**src/rtl/shot_charge_controller.sv**
```systemverilog
// Turns keyboard levels into single-cycle charge/fire pulses for the trajectory block,
// tracking the shot accumulators and gating aim/fire on ball stillness.
module shot_charge_controller #(
  parameter int CHARGE_PERIOD_FRAMES = 4,
  parameter int MAX_CHARGE_STEPS     = 5,
  parameter int STILL_FRAMES         = 3
) (
  input  logic               clk,
  input  logic               resetN,
  input  logic               startOfFrame,
  input  logic               keyUp,
  input  logic               keyDown,
  input  logic               keyLeft,
  input  logic               keyRight,
  input  logic               keyFire,
  input  logic signed [10:0] topLeftX,
  input  logic signed [10:0] topLeftY,
  output logic               chargeUp,
  output logic               chargeDown,
  output logic               chargeLeft,
  output logic               chargeRight,
  output logic               releaseBall,
  output logic               ballStill,
  output logic signed [3:0]  shotPowerX,
  output logic signed [3:0]  shotPowerY,
  output logic [1:0]         shotState
);

  localparam int CW = $clog2(CHARGE_PERIOD_FRAMES + 1);
  localparam int SW = $clog2(STILL_FRAMES + 1);
  localparam int KEY_UP = 0, KEY_DOWN = 1, KEY_LEFT = 2, KEY_RIGHT = 3;
  localparam logic signed [3:0] P_MAX = 4'(MAX_CHARGE_STEPS);
  localparam logic signed [3:0] P_MIN = -P_MAX;

  typedef enum logic [1:0] {MOVING = 2'd0, AIM = 2'd1, FIRE = 2'd2} state_t;
  typedef logic [CW-1:0] cnt_t;

  state_t              state_q, state_d;
  logic [SW-1:0]       still_cnt_q, still_cnt_d;
  logic signed [10:0]  prev_x_q, prev_x_d, prev_y_q, prev_y_d;
  logic                ball_still_q, ball_still_d;
  logic                fire_prev_q, fire_prev_d;
  logic [3:0]          key_prev_q, key_prev_d;
  logic [3:0]          armed_q, armed_d;
  logic [3:0][CW-1:0]  rpt_cnt_q, rpt_cnt_d;
  logic [3:0]          pulse_q, pulse_d;
  logic                release_q, release_d;
  logic signed [3:0]   power_x_q, power_x_d, power_y_q, power_y_d;

  logic [3:0] keys, want, allow;
  logic       fire_edge, x_opp, y_opp;

  always_comb begin
    // NOTE: every variable gets a default first so no path can infer a latch.
    state_d      = state_q;
    still_cnt_d  = still_cnt_q;
    prev_x_d     = prev_x_q;
    prev_y_d     = prev_y_q;
    armed_d      = armed_q;
    rpt_cnt_d    = '0;
    pulse_d      = '0;
    release_d    = 1'b0;
    power_x_d    = power_x_q;
    power_y_d    = power_y_q;
    want         = '0;
    keys         = {keyRight, keyLeft, keyDown, keyUp};
    key_prev_d   = keys;
    fire_prev_d  = keyFire;
    fire_edge    = keyFire & ~fire_prev_q;

    if (startOfFrame) begin
      if (topLeftX == prev_x_q && topLeftY == prev_y_q) begin
        if (still_cnt_q != SW'(STILL_FRAMES)) still_cnt_d = still_cnt_q + SW'(1);
      end else begin
        still_cnt_d = '0;
      end
      prev_x_d = topLeftX;
      prev_y_d = topLeftY;
    end

    for (int i = 0; i < 4; i++) begin
      if (!keys[i]) armed_d[i] = 1'b1;
      if (state_q == AIM && armed_q[i] && keys[i]) begin
        if (!key_prev_q[i]) begin
          want[i]      = 1'b1;
          rpt_cnt_d[i] = cnt_t'(CHARGE_PERIOD_FRAMES);
        end else if (startOfFrame && rpt_cnt_q[i] <= cnt_t'(1)) begin
          want[i]      = 1'b1;
          rpt_cnt_d[i] = cnt_t'(CHARGE_PERIOD_FRAMES);
        end else if (startOfFrame) begin
          rpt_cnt_d[i] = rpt_cnt_q[i] - cnt_t'(1);
        end else begin
          rpt_cnt_d[i] = rpt_cnt_q[i];
        end
      end
    end

    // Opposite keys held together cancel each other; the repeat counters keep running.
    y_opp = keys[KEY_UP] & keys[KEY_DOWN];
    x_opp = keys[KEY_LEFT] & keys[KEY_RIGHT];
    allow[KEY_UP]    = want[KEY_UP]    && !y_opp && (power_y_q < P_MAX);
    allow[KEY_DOWN]  = want[KEY_DOWN]  && !y_opp && (power_y_q > P_MIN);
    allow[KEY_LEFT]  = want[KEY_LEFT]  && !x_opp && (power_x_q < P_MAX);
    allow[KEY_RIGHT] = want[KEY_RIGHT] && !x_opp && (power_x_q > P_MIN);

    case (state_q)
      MOVING: begin
        if (ball_still_q) begin
          state_d = AIM;
          armed_d = ~keys;
        end
      end
      AIM: begin
        if (fire_edge && (power_x_q != 4'sd0 || power_y_q != 4'sd0)) begin
          state_d   = FIRE;
          release_d = 1'b1;
        end else begin
          pulse_d = allow;
          if (allow[KEY_UP])    power_y_d = power_y_q + 4'sd1;
          if (allow[KEY_DOWN])  power_y_d = power_y_q - 4'sd1;
          if (allow[KEY_LEFT])  power_x_d = power_x_q + 4'sd1;
          if (allow[KEY_RIGHT]) power_x_d = power_x_q - 4'sd1;
        end
      end
      default: begin
        state_d     = MOVING;
        power_x_d   = '0;
        power_y_d   = '0;
        still_cnt_d = '0;
      end
    endcase

    ball_still_d = (still_cnt_d == SW'(STILL_FRAMES));
  end

  // NOTE: sequential state uses non-blocking assignments so all flops update together.
  always_ff @(posedge clk or negedge resetN) begin
    if (!resetN) begin
      state_q      <= MOVING;
      still_cnt_q  <= '0;
      prev_x_q     <= '0;
      prev_y_q     <= '0;
      ball_still_q <= 1'b0;
      fire_prev_q  <= 1'b0;
      key_prev_q   <= '0;
      armed_q      <= '0;
      rpt_cnt_q    <= '0;
      pulse_q      <= '0;
      release_q    <= 1'b0;
      power_x_q    <= '0;
      power_y_q    <= '0;
    end else begin
      state_q      <= state_d;
      still_cnt_q  <= still_cnt_d;
      prev_x_q     <= prev_x_d;
      prev_y_q     <= prev_y_d;
      ball_still_q <= ball_still_d;
      fire_prev_q  <= fire_prev_d;
      key_prev_q   <= key_prev_d;
      armed_q      <= armed_d;
      rpt_cnt_q    <= rpt_cnt_d;
      pulse_q      <= pulse_d;
      release_q    <= release_d;
      power_x_q    <= power_x_d;
      power_y_q    <= power_y_d;
    end
  end

  assign chargeUp    = pulse_q[KEY_UP];
  assign chargeDown  = pulse_q[KEY_DOWN];
  assign chargeLeft  = pulse_q[KEY_LEFT];
  assign chargeRight = pulse_q[KEY_RIGHT];
  assign releaseBall = release_q;
  assign ballStill   = ball_still_q;
  assign shotPowerX  = power_x_q;
  assign shotPowerY  = power_y_q;
  assign shotState   = state_q;

endmodule
```
**config.mk**
```make
export PLATFORM = ihp-sg13g2
export DESIGN_NAME = shot_charge_controller
export DESIGN_NICKNAME = d
export VERILOG_FILES = /design/src/rtl/shot_charge_controller.sv
export SDC_FILE = /design/constraint.sdc
export NUM_CORES = 1
export LEC_CHECK = 0
export BUFFER_PORTS_ARGS = -buffer_cell sg13g2_buf_2
export CAP_MARGIN = 20
export CORE_ASPECT_RATIO = 1.4
export CORE_UTILIZATION = 45
export CTS_BUF_LIST = sg13g2_buf_4 sg13g2_buf_8 sg13g2_buf_16
export CTS_CLUSTER_DIAMETER = 80
export DETAILED_ROUTE_END_ITERATION = 7
export PLACE_DENSITY_LB_ADDON = 0.25
export SYNTH_ARGS = -nofsm -noshare
export SYNTH_HDL_FRONTEND = slang
export SYNTH_SLANG_ARGS = --single-unit
```
**constraint.sdc**
```tcl
create_clock -name clk -period 2.3 [get_ports clk]
set_input_delay 0.115 -clock clk [delete_from_list [all_inputs] [get_ports clk]]
set_output_delay 0.115 -clock clk [all_outputs]
set_load 0.05 [all_outputs]
```
* Yosys cells after proc, flatten, opt, wreduce, memory -nomap -nowiden *
Index checks and enable logic that the tools add are counted.

storage, ports and cells
  output and inout port bits = 16
  RAM bits = 0
  memories = 0
  logic and storage cells = 138
  input port bits = 30
  ROM bits = 0
  register bits = 61
  bits in latches = 0

cells by class
  bitwise operators = 6
  $add $sub $neg = 9
  div/mod/pow operators = 0
  eq/ne operators = 14
  shift operators = 0
  multiply operators = 0
  muxes and demuxes = 53
  order comparisons = 8
  reductions and logical operators = 32

operators with widths
  cell                                                             number
  two-way mux 3 bit                                                16
  two-way mux 4 bit                                                10
  == test 11 bit                                                   2
  logical AND 1 bit                                                22
  two-way mux 1 bit                                                18
  != test 4 x 3 -> 1 bit (second input constant)                   4
  case mux 4 bit (2 select lines)                                  2
  less-or-equal comparator 3 x 1 -> 1 bit (second input constant)  4
  two-way mux 2 bit                                                6
  subtractor 3 x 1 -> 3 bit (second input constant)                4
  adder 4 x 2 -> 4 bit (second input constant)                     2
  greater-than comparator 4 bit (second input constant)            2
  < comparator 4 bit (second input constant)                       2
  nonzero test 4 bit                                               2
  subtractor 4 x 2 -> 4 bit (second input constant)                2
  != test 2 bit (second input constant)                            3
  != test 3 bit (second input constant)                            2
  AND reduction 3 bit                                              2
  NOT 4 bit                                                        1
  case mux 2 bit (2 select lines)                                  1
  AND 1 bit                                                        3
  adder 2 x 1 -> 2 bit (second input constant)                     1
  == test 2 x 1 -> 1 bit (second input constant)                   1
  == test 2 bit (second input constant)                            1
  7 further kinds                                                  9

* Depth between registers and ports, before layout *
Gate-level depths: netlist of the first run.

  depth after elaboration = 11
  gate-level depth with buffers = 8
  mapped depth without buffers = 6

* Worst setup path before layout of the first run *
OpenSTA, ideal clock, no wires.

  path kind = register -> register
  start = reg state_q[0], in the netlist shotState[0]
  end = reg power_y_q[3], in the netlist shotPowerY[3]
  path slack = 0.904 ns
  library setup time = 0.122 ns
  cell stages (with the launch flop) = 7
  period minus slack after synthesis = 1.396 ns
  data required time = 2.178 ns
  buffers on the path = 0
  arrival time = 1.275 ns
  cells stage by stage = dfrbpq_1 nor2b_2 nand3_1 nand3b_1 a21oi_2 nor2b_2 mux2_1

between the ends
  longest elaborated chain between the ends = 9
  elaborated cells between the ends (all ways) = 19
  classes of those cells = eq/ne: 3; mux: 5; bitwise: 1; reduce/logical: 10

RTL lines
  item                             line     source
  start, declared                  38       state_t state_q, state_d;
  start signal, assigned           153      state_q <= state_d;
  == test 2 x 1 -> 1 bit           83, 106
  logical AND 1 bit (2 in a row)   83       if (state_q == AIM && armed_q[i] && keys[i]) begin
  two-way mux 1 bit                83
  logical AND 1 bit (2 in a row)   102      allow[KEY_DOWN] = want[KEY_DOWN] && !y_opp && (power_y_q > P_MIN);
  two-way mux 4 bit                120      if (allow[KEY_DOWN]) power_y_d = power_y_q - 4'sd1;
  two-way mux 4 bit                114      if (fire_edge && (power_x_q != 4'sd0 || power_y_q != 4'sd0)) begin
  case mux 4 bit (2 select lines)  106      case (state_q)
  end signal, assigned             165      power_y_q <= power_y_d;
  end, declared                    48       logic signed [3:0] power_x_q, power_x_d, power_y_q, power_y_d;

Several ways; a longest one is shown, not always the timed one. The select of a mux whose other input is x is not followed.
A chain may end at the register's enable or synchronous reset.

* Worst setup path in the final report of the first run *
  start = reg state_q[0], in the netlist shotState[0]
  end = reg power_x_q[3], in the netlist shotPowerX[3]

between the ends
  longest elaborated chain between the ends = 9
  elaborated cells between the ends (all ways) = 19
  classes of those cells = eq/ne: 3; mux: 5; bitwise: 1; reduce/logical: 10

RTL lines
  item                             line     source
  == test 2 x 1 -> 1 bit           83, 106
  logical AND 1 bit (2 in a row)   83
  two-way mux 1 bit                83
  logical AND 1 bit (2 in a row)   104      allow[KEY_RIGHT] = want[KEY_RIGHT] && !x_opp && (power_x_q > P_MIN);
  two-way mux 4 bit                122      if (allow[KEY_RIGHT]) power_x_d = power_x_q - 4'sd1;
  two-way mux 4 bit                114
  case mux 4 bit (2 select lines)  106
  end signal, assigned             164      power_x_q <= power_x_d;
  end, declared                    48

Several ways; a longest one is shown, not always the timed one. The select of a mux whose other input is x is not followed.

==> results of run 1 <==
state kept, by name (all words and copies together), names as in the netlist:
| name | cells |
|---|---|
| rpt_cnt_q | 12 |
| prev_x_q | 11 |
| prev_y_q | 11 |
| armed_q | 4 |
| key_prev_q | 4 |
| pulse_q | 4 |
| shotPowerX | 4 |
| shotPowerY | 4 |
| shotState | 2 |
| still_cnt_q | 2 |
| ballStill | 1 |
| fire_prev_q | 1 |
| releaseBall | 1 |
per-layer routing:
metal   routed length (um)  share of wire (%)  global-route usage, %  vias to the layer above
Metal5                   0                  0                      0                        -
Metal4                 275                3.2                 0.2553                        0
Metal3                3582                 41                  9.078                       35
Metal2                4785                 55                  17.36                      916
Metal1                   -                  -                      -                     1144
critical path, delay by kind of cell, from the launching register on:
kind | cells | cell delay, ns
and+or+nand+nor | 4 | 0.85
DFF | 1 | 0.22
muxes | 1 | 0.17
AOI/OAI and AO/OA | 1 | 0.10
metrics by stage:
stage               hold WS, ns  setup slack [ns]
global route             0.1311            0.7402
floorplan                0.1472            0.9035
global placement         0.2150            0.8330
finish                   0.1373            0.8589
CTS                      0.1166            0.8646
detailed placement       0.2144            0.8124
power by group through the flow:
stage | Clock, mW | Sequential [mW] | Combinational, mW
final | 1.45 | 1.55 | 0.313
after global placement | 0 | 1.57 | 0.274
after detailed placement | 0 | 1.57 | 0.276
after floorplan | 0 | 1.61 | 0.131
after global routing | 1.52 | 1.56 | 0.341
after CTS | 1.47 | 1.55 | 0.315
logic make-up (layout without fill, tap and decap cells):
group | Yosys count | count (layout)
AND/OR/NAND/NOR | 83 | 83
multiplexers | 30 | 30
flip-flops | 61 | 61
XOR/XNOR | 32 | 32
AO/OA/AOI/OAI | 34 | 34
buffers and inverters | 19 | 127
layout make-up:
type	count	area (um2)
clock buffer	17	740.3
clock inverter	3	16.33
fill	539	4286
inverter	13	70.76
multi-input combinational	179	2090
sequential	61	2988
timing repair buffer	94	1065
repair_timing:
action,4_1_cts,5_1_grt
endpoints found under the hold margin,52,0
setup buffers,0,0
setup endpoints to repair,0,0
hold buffers,33,0
cells in the final DEF, fill, tap and decap left out, types with 4 or more instances in the layout:
cell	n
sg13g2_inv_1	16
sg13g2_or2_1	4
sg13g2_nor2_1	26
sg13g2_dfrbpq_1	61
sg13g2_nand4_1	6
sg13g2_nor3_1	4
sg13g2_nor2b_1	8
sg13g2_xnor2_1	28
sg13g2_nand2b_1	8
sg13g2_nand2_1	5
sg13g2_dlygate4sd3_1	33
sg13g2_xor2_1	4
sg13g2_a21oi_1	12
sg13g2_and2_1	4
sg13g2_buf_16	16
sg13g2_o21ai_1	19
sg13g2_buf_2	46
sg13g2_buf_1	15
sg13g2_mux2_1	30
path summary, 6_finish.rpt:
path | start | endpoint | slack (ns) | cells past startpoint
max | shotState[0]$_DFFE_PN0P_ | shotPowerX[3]$_DFFE_PN0P_ | 0.86 | 6
min | keyFire | fire_prev_q$_DFF_PN0_ | 0.14 | 2
max reg2reg | shotState[0]$_DFFE_PN0P_ | shotPowerX[3]$_DFFE_PN0P_ | 0.86 | 6
min reg2reg | key_prev_q[0]$_DFF_PN0_ | rpt_cnt_q[2]$_DFFE_PN0P_ | 0.27 | 1
max in group asynchronous | resetN | prev_x_q[9]$_DFFE_PN0P_ | 1.36 | 5
min in group asynchronous | resetN | shotPowerY[3]$_DFFE_PN0P_ | 0.23 | 2
==> impl.org, run 1 <==
** Timing
- The number of slew-limit violations in the final report came to 0.
- On the final layout, the worst clock skew is 0.006816 ns.
- Normalized max-slew margin :: 86.76%
- Setup-failing EPs final :: 0
- The routed design could run at a clock period as short as 1.441 ns.
- The worst path uses 62.66% of the clock period.
- At the pin with the least slew margin, the transition time is 0.3320 ns.
- Fmax :: 0.6939 GHz
- The number of max-fanout violations in the final report is 1.
- Hold violation total from the final report :: 0
- Setup repair after global routing left no endpoint under its margin.
- Total negative slack :: 0 ns

** Placement
- Cell area after placement :: 0.005675 mm2
- Counting tap cells, the placed design contains a total of between 300 and 400 instances.
- Input and output buffers added on the ports amount to between 40 and 50.
- Detailed placement HPWL :: ~6200 um
- Global placement routability congestion :: 0.4923

** Yosys
- After synthesis, the largest family of logic cells by area is simple AND/OR/NAND/NOR gates.
- Most common cell in the synthesized netlist :: sg13g2_dfrbpq_1
- Synthesis instantiated 27 different standard cells from the library.
- Summing the areas of all compound-gate instances in the mapped netlist gives 6.164% of the synthesized area.
- For this run, the number of Yosys warnings is 1.
- XOR/XNOR Fraction of Synth Area :: about 9%
- Summing the areas of all and, or, nand and nor instances in the mapped netlist gives ~15% of the synthesized area.
- Multiplexer area fraction after synthesis :: 10.45%
- Share of the yosys chip area belonging to registers :: 57.37%
- Among all flip-flop cells after synthesis, the most frequent one is sg13g2_dfrbpq_1.
- Summed over its instances, the top area cell type makes up 57.37% of the synthesized netlist area.
- By area the synthesized netlist is led by sg13g2_dfrbpq_1, sg13g2_mux2_1, sg13g2_xnor2_1, sg13g2_nor2_1, sg13g2_o21ai_1.
- The synthesized design contains 61 register bits.
- Averaged over all synthesized cells, the footprint is 20.11 um2.
- Largest area contributor in the synthesized netlist :: sg13g2_dfrbpq_1
- Top cells by count, synth :: sg13g2_dfrbpq_1, sg13g2_mux2_1, sg13g2_xnor2_1
- Cells after synthesis :: around 260
- Cell area after synthesis :: between 0.005 and 0.006 mm2
- Net count of the mapped netlist :: 289

** Finish
- Fraction of layout cells with a size suffix above 1 :: 18.26%
- 0 antenna diodes ended up in the layout.
- Excluding fillers, the count of instances in the completed layout stands at roughly 370.
- At the end of the flow the core is filled with cells to 61.93%.
- From synthesis to final layout, the design area changed by 33.82%.
- Count of nets after finishing :: 396
- Final std cell area, no fill :: 0.006971 mm2

** CTS
- Clock edge transition at the registers on the reported setup and hold paths :: 0.03 ns
- Resize count post-CTS :: 0
- The tree is rooted in a sg13g2_buf_4.
- Clock tree from TritonCTS :: done
- Total CTS buffers :: 17
- Number of buffers on the longest clock path :: 2
- Htree depth :: 4
- Clock latency on the worst-skew pair :: approximately 0.46 ns
- Sinks on the clock net :: 61

** Hold path
- The worst hold path belongs to the class input port to register.

** Floorplanning
- Height of the die :: 162.3 um
- Die outline area :: a little over 0.02 mm2
- During tapcell insertion the tool placed 0 well taps.
- Width of the die :: about 130 um
- Number of cell rows :: 33
- The core region is 0.01126 mm2.
- Initial Utilization :: 46.28%
- I/O Pins :: 46

** Detailed routing
- Remaining antenna violation count :: 0
- After detailed routing, the number of vias per cell comes to 5.708.
- For this run, design rule violations remaining after detail routing come to 0.
- Routed length per instance :: 23.55 um
- Number of DRC markers after the initial detailed-route iteration :: between 90 and 100
- The routed layout has roughly 2100 vias.
- For this block, the routed nets add up to 8643 um of wire.
- Before antenna repair, the detailed router went through 4 iterations.

** Power and ir drop
- Cell internal power was estimated by the tool at approximately 2.7 mW.
- Of the total power, the share spent switching nets is between 10% and 20%.
- Gate power share :: 9.5%
- Fraction of power consumed by sequential logic :: 46.9%
- Power spread over the standard cell area amounts to approximately 480 mW/mm2.
- Overall power consumption after layout is estimated at 3.314 mW.
- Static leakage :: between 300 and 400 nW
- The worst-case IR drop observed on VDD is 3856 uV.
- For this design the total switching power over the nets is 589.2 uW.
- Proportion of power drawn by the clock network :: 43.7%

** GRT
- Entering global routing, the biggest net connects 17 pins.
- Total global routing overflow :: 0
- Antenna violations before repair :: 0
- Via count of the first global-routing pass :: 2300
- First-pass GRT wire length :: about 14000 um
- Gr usage total :: 6.409%

** Setup path
- Slowest cell delay on critical path :: between 0.3 and 0.4 ns
- Slowest CP cell :: sg13g2_nand3b_1
- Critical path, cell by cell :: nor2b_2 > nand3_1 > nand3b_1 > and4_1 > o21ai_1 > mux2_1
- STA classifies the critical path endpoint as a register.
- In this run the worst path has a maximum fanout of 7.
- Category of the critical setup timing path :: register to register
- STA puts the critical path data arrival time at 1.78 ns.
- Endpoint required time on the critical path :: between 2 and 3 ns
- STA classifies the critical path startpoint as a register.

** Status
- Failing checks :: max-fanout violations
- The run finished, with violations left.

** Flow run
- Across the run, the number of max-cap violations was 0.
No activity file was read; power rests on OpenSTA's default activity.
==> inputs of run 2 (changes only) <==
==> constraint.sdc (replaced) <==
create_clock -name clk -period 1.4 [get_ports clk]
set_input_delay 0.07 -clock clk [delete_from_list [all_inputs] [get_ports clk]]
set_output_delay 0.07 -clock clk [all_outputs]
set_load 0.05 [all_outputs]
==> run 2 against run 1 <==
The run still ends with max-fanout violations unresolved. Register-to-register slack got worse by 0.74 ns. Setup slack got worse by 0.74 ns. Worst hold slack got worse by 0.048 ns. First-iteration DRC count increased by 69%. Largest cell class unchanged. Global-route usage increased by 0.095 points. Via count increased by 2.2%. Die area unchanged. Sequential share of layout area decreased by 0.64 points. Maximum frequency increased by 13%. Critical path depth increased by 1. Final area increased by 1.5%.
==> impl.org, run 2 (synthesis results as in run 1) <==
** Status
- The run finished, with violations left.
- The final reports fail on max-fanout violations.

** CTS
- Root Buffer :: sg13g2_buf_4
- The H-tree was split into 4 levels.
- Clock tree synthesis found a total of 61 sinks.
- Number of buffers on the longest clock path :: 2
- Gates resized during post-CTS repair numbered 0.
- Clock-pin slew was measured on the worst setup and hold paths at 0.03 ns.
- TritonCTS built the clock tree.
- For the worst-skew pair, the clock arrives at the later sink with an insertion delay of 0.46 ns.
- TritonCTS created 17 clock buffers.

** Power and ir drop
- Power per Cell Area :: 768.3 mW/mm2
- Worst-case vdd ir drop :: 5075 uV
- In this run the static leakage power is 320.2 nW.

** GRT
- The first global-routing pass estimated 14460 um of wire.
- For this run the aggregate overflow at the end of global routing stands at 0.
- Via count of the first global-routing pass :: about 2400
- The number of antenna violations at the first check in global routing came to 0.
- Gr usage total :: ~6.5%
- Maximum number of pins on one net before global-route repair :: 17

** Finish
- Summing all multi-input logic gate instances after layout gives 0.002090 mm2.
- From synthesis to final layout, the design area changed by 35.84%.
- Registers take 0.002988 mm2.
- Fraction of layout cells with a size suffix above 1 :: 18.80%
- Fill cells in the final layout number 552.
- The number of antenna diodes in the final layout is 0.
- Count of nets after finishing :: slightly above 400
- The top cell types in the final layout, fill and taps aside, are sg13g2_dfrbpq_1, sg13g2_buf_2, sg13g2_mux2_1, sg13g2_buf_1, sg13g2_dlygate4sd3_1.
- Most frequent standard cell in the layout excluding fill and tap cells :: sg13g2_dfrbpq_1
- The count of cells in the finished layout, fillers not included, comes to 383.
- The largest registers in the layout are rpt_cnt_q: 12 flops, prev_x_q: 11 flops, prev_y_q: 11 flops.
- Reg with most FFs :: rpt_cnt_q
- The register with the most flip-flops in the layout has 12 of them.
- Final std cell area, no fill :: 0.007076 mm2

** Timing
- Worst-margin pin slew :: 0.3409 ns
- Final setup margin :: about 0.12 ns
- The number of max-fanout violations in the final report was 1.
- Number of pins with negative max-slew slack in the final report :: 0
- Share of the cycle needed by the critical path after routing :: 91.22%
- The worst path in the final design needs a cycle of 1.277 ns, including I/O delays and setup.
- Normalized max-slew margin :: 86.40%
- Total negative slack :: 0 ns
- For the final database, setup skew stands at 0.007070 ns.
- RSZ-0062 raised after global routing :: false
- Fmax :: approximately 0.78 GHz
- Setup violations remaining at the end of the flow were counted as 0.
- Hold violation total from the final report :: 0

** Detailed routing
- Dividing the detail-routed wire length by the instance count gives 22.58 um.
- Number of search-and-repair iterations in the first detailed-routing pass :: 4
- The final route contains 2141 vias.
- Wire length on Metal3 :: 3647 um
- Total length of routed wires :: 8648 um
- WL Metal4 :: around 170 um
- In this run the remaining antenna-violating nets after routing total 0.
- Mean number of vias per cell :: 5.590
- Metal2 layer wirelength in the final routing :: about 4800 um
- In the routed design, unresolved DRC markers number 0.
- Number of DRC markers after the initial detailed-route iteration :: approximately 160

** Setup path
- Critical path, cell by cell :: or3_1 > nor4_1 > o21ai_1 > buf_4 > a21oi_2 > nor2b_2 > mux2_1
- Category of the critical setup timing path :: register to register
- Buffers & Inverters on Critical Path :: 1
- Cell count of the worst reg-to-reg path :: 7
- Worst path top cell family by delay :: simple AND/OR/NAND/NOR gates
- Arrival time of the worst setup path :: 1.62 ns
- For this run, the slowest stage of the critical path takes 0.19 ns.
- Slowest CP cell :: sg13g2_nor4_1
- CP Capture Type :: register
- Element type at the critical path start :: register
- The critical path crosses 7 cells after its start point.
- Critical path peak fanout :: 4
- Endpoint required time on the critical path :: 1.74 ns

** Placement
- Summing all placed instances gives a cell area of slightly below 0.006 mm2.
- At the placement stage, the worst setup path has a slack of 0.07642 ns.
- In this run the tool buffered the top-level ports with 45 buffer cells.
- After legalization and detailed placement, the total HPWL measured 6421 um.
- Routability-driven placement finished with a final weighted congestion of 0.4936.
- Placed Cells incl. Taps :: 330

** Floorplanning
- The design received a total of 0 well taps at floorplan.
- Std-Cell Core Area :: 0.01126 mm2
- Measured along the x axis, the die boundary spans ~130 um.
- The initial utilization of the core area, before any placement, comes to 46.28%.
- In this run the core area contains 33 standard-cell rows.
- Height of the die :: 162.3 um
- I/O Pins :: 46
- Die outline area :: slightly above 0.02 mm2

** Flow run
- The tool flagged a number of max-cap violations equal to 0.

** Hold path
- Hold Path Depth :: 2
- The path class of the tightest hold or removal check is input port to register.
==> run 2: cell count changes in the layout (fill, tap and decap cells not counted), sizes merged <==
| cell | change |
|---|---|
| dlygate4sd3 | -4 |
| buf | +20 |
==> run 2: power by group <==
part / switching (mW) / total [mW] / internal, mW
registers: 0.0442 / 2.52 / 2.47
logic: 0.305 / 0.563 / 0.258
clock network: 0.609 / 2.36 / 1.75
==> run 2: worst paths after layout <==
kind	startpoint	endpoint	slack (ns)
setup / recovery	shotPowerX[0]$_DFFE_PN0P_	shotPowerY[3]$_DFFE_PN0P_	0.12
hold / removal	keyFire	fire_prev_q$_DFF_PN0_	0.09
setup reg to reg	shotPowerX[0]$_DFFE_PN0P_	shotPowerY[3]$_DFFE_PN0P_	0.12
hold reg to reg	key_prev_q[0]$_DFF_PN0_	rpt_cnt_q[2]$_DFFE_PN0P_	0.26
max in group asynchronous	resetN	prev_x_q[10]$_DFFE_PN0P_	0.74
min in group asynchronous	resetN	shotPowerY[2]$_DFFE_PN0P_	0.18
==> run 2: repair_timing <==
| item | 4_1_cts | 5_1_grt |
|---|---|---|
| endpoints found under the hold margin | 62 | 0 |
| setup buffers | 0 | 4 |
| setup endpoints to repair | 0 | 5 |
| hold buffers | 29 | 0 |
==> run 2: per-layer routing <==
metal	global-route usage (%)	vias up	part of all wire (%)
Metal3	9.657	31	42
Metal5	0	-	0
Metal2	16.94	931	56
Metal4	0.3481	0	2.0
Metal1	-	1179	-
==> run 2: layout make-up <==
type | instances | share of cell area [%]
clock buffers | 17 | 10.46
clock inverters | 3 | 0.2308
inverters | 13 | 1.000
flip-flops and latches | 61 | 42.23
multi-input cells | 179 | 29.54
repair buffers | 110 | 16.54
==> run 2: per-stage QoR <==
stage          utilization (%)  hold WS, ns  power [mW]
2_1_floorplan                -       0.1022       2.863
3_3_place_gp             51.55       0.1699       3.046
3_5_place_dp             51.55       0.1709       3.052
4_1_cts                  62.48      0.07887       5.482
5_1_grt                  62.86      0.07299       5.621
6_report                 62.86      0.08911       5.436
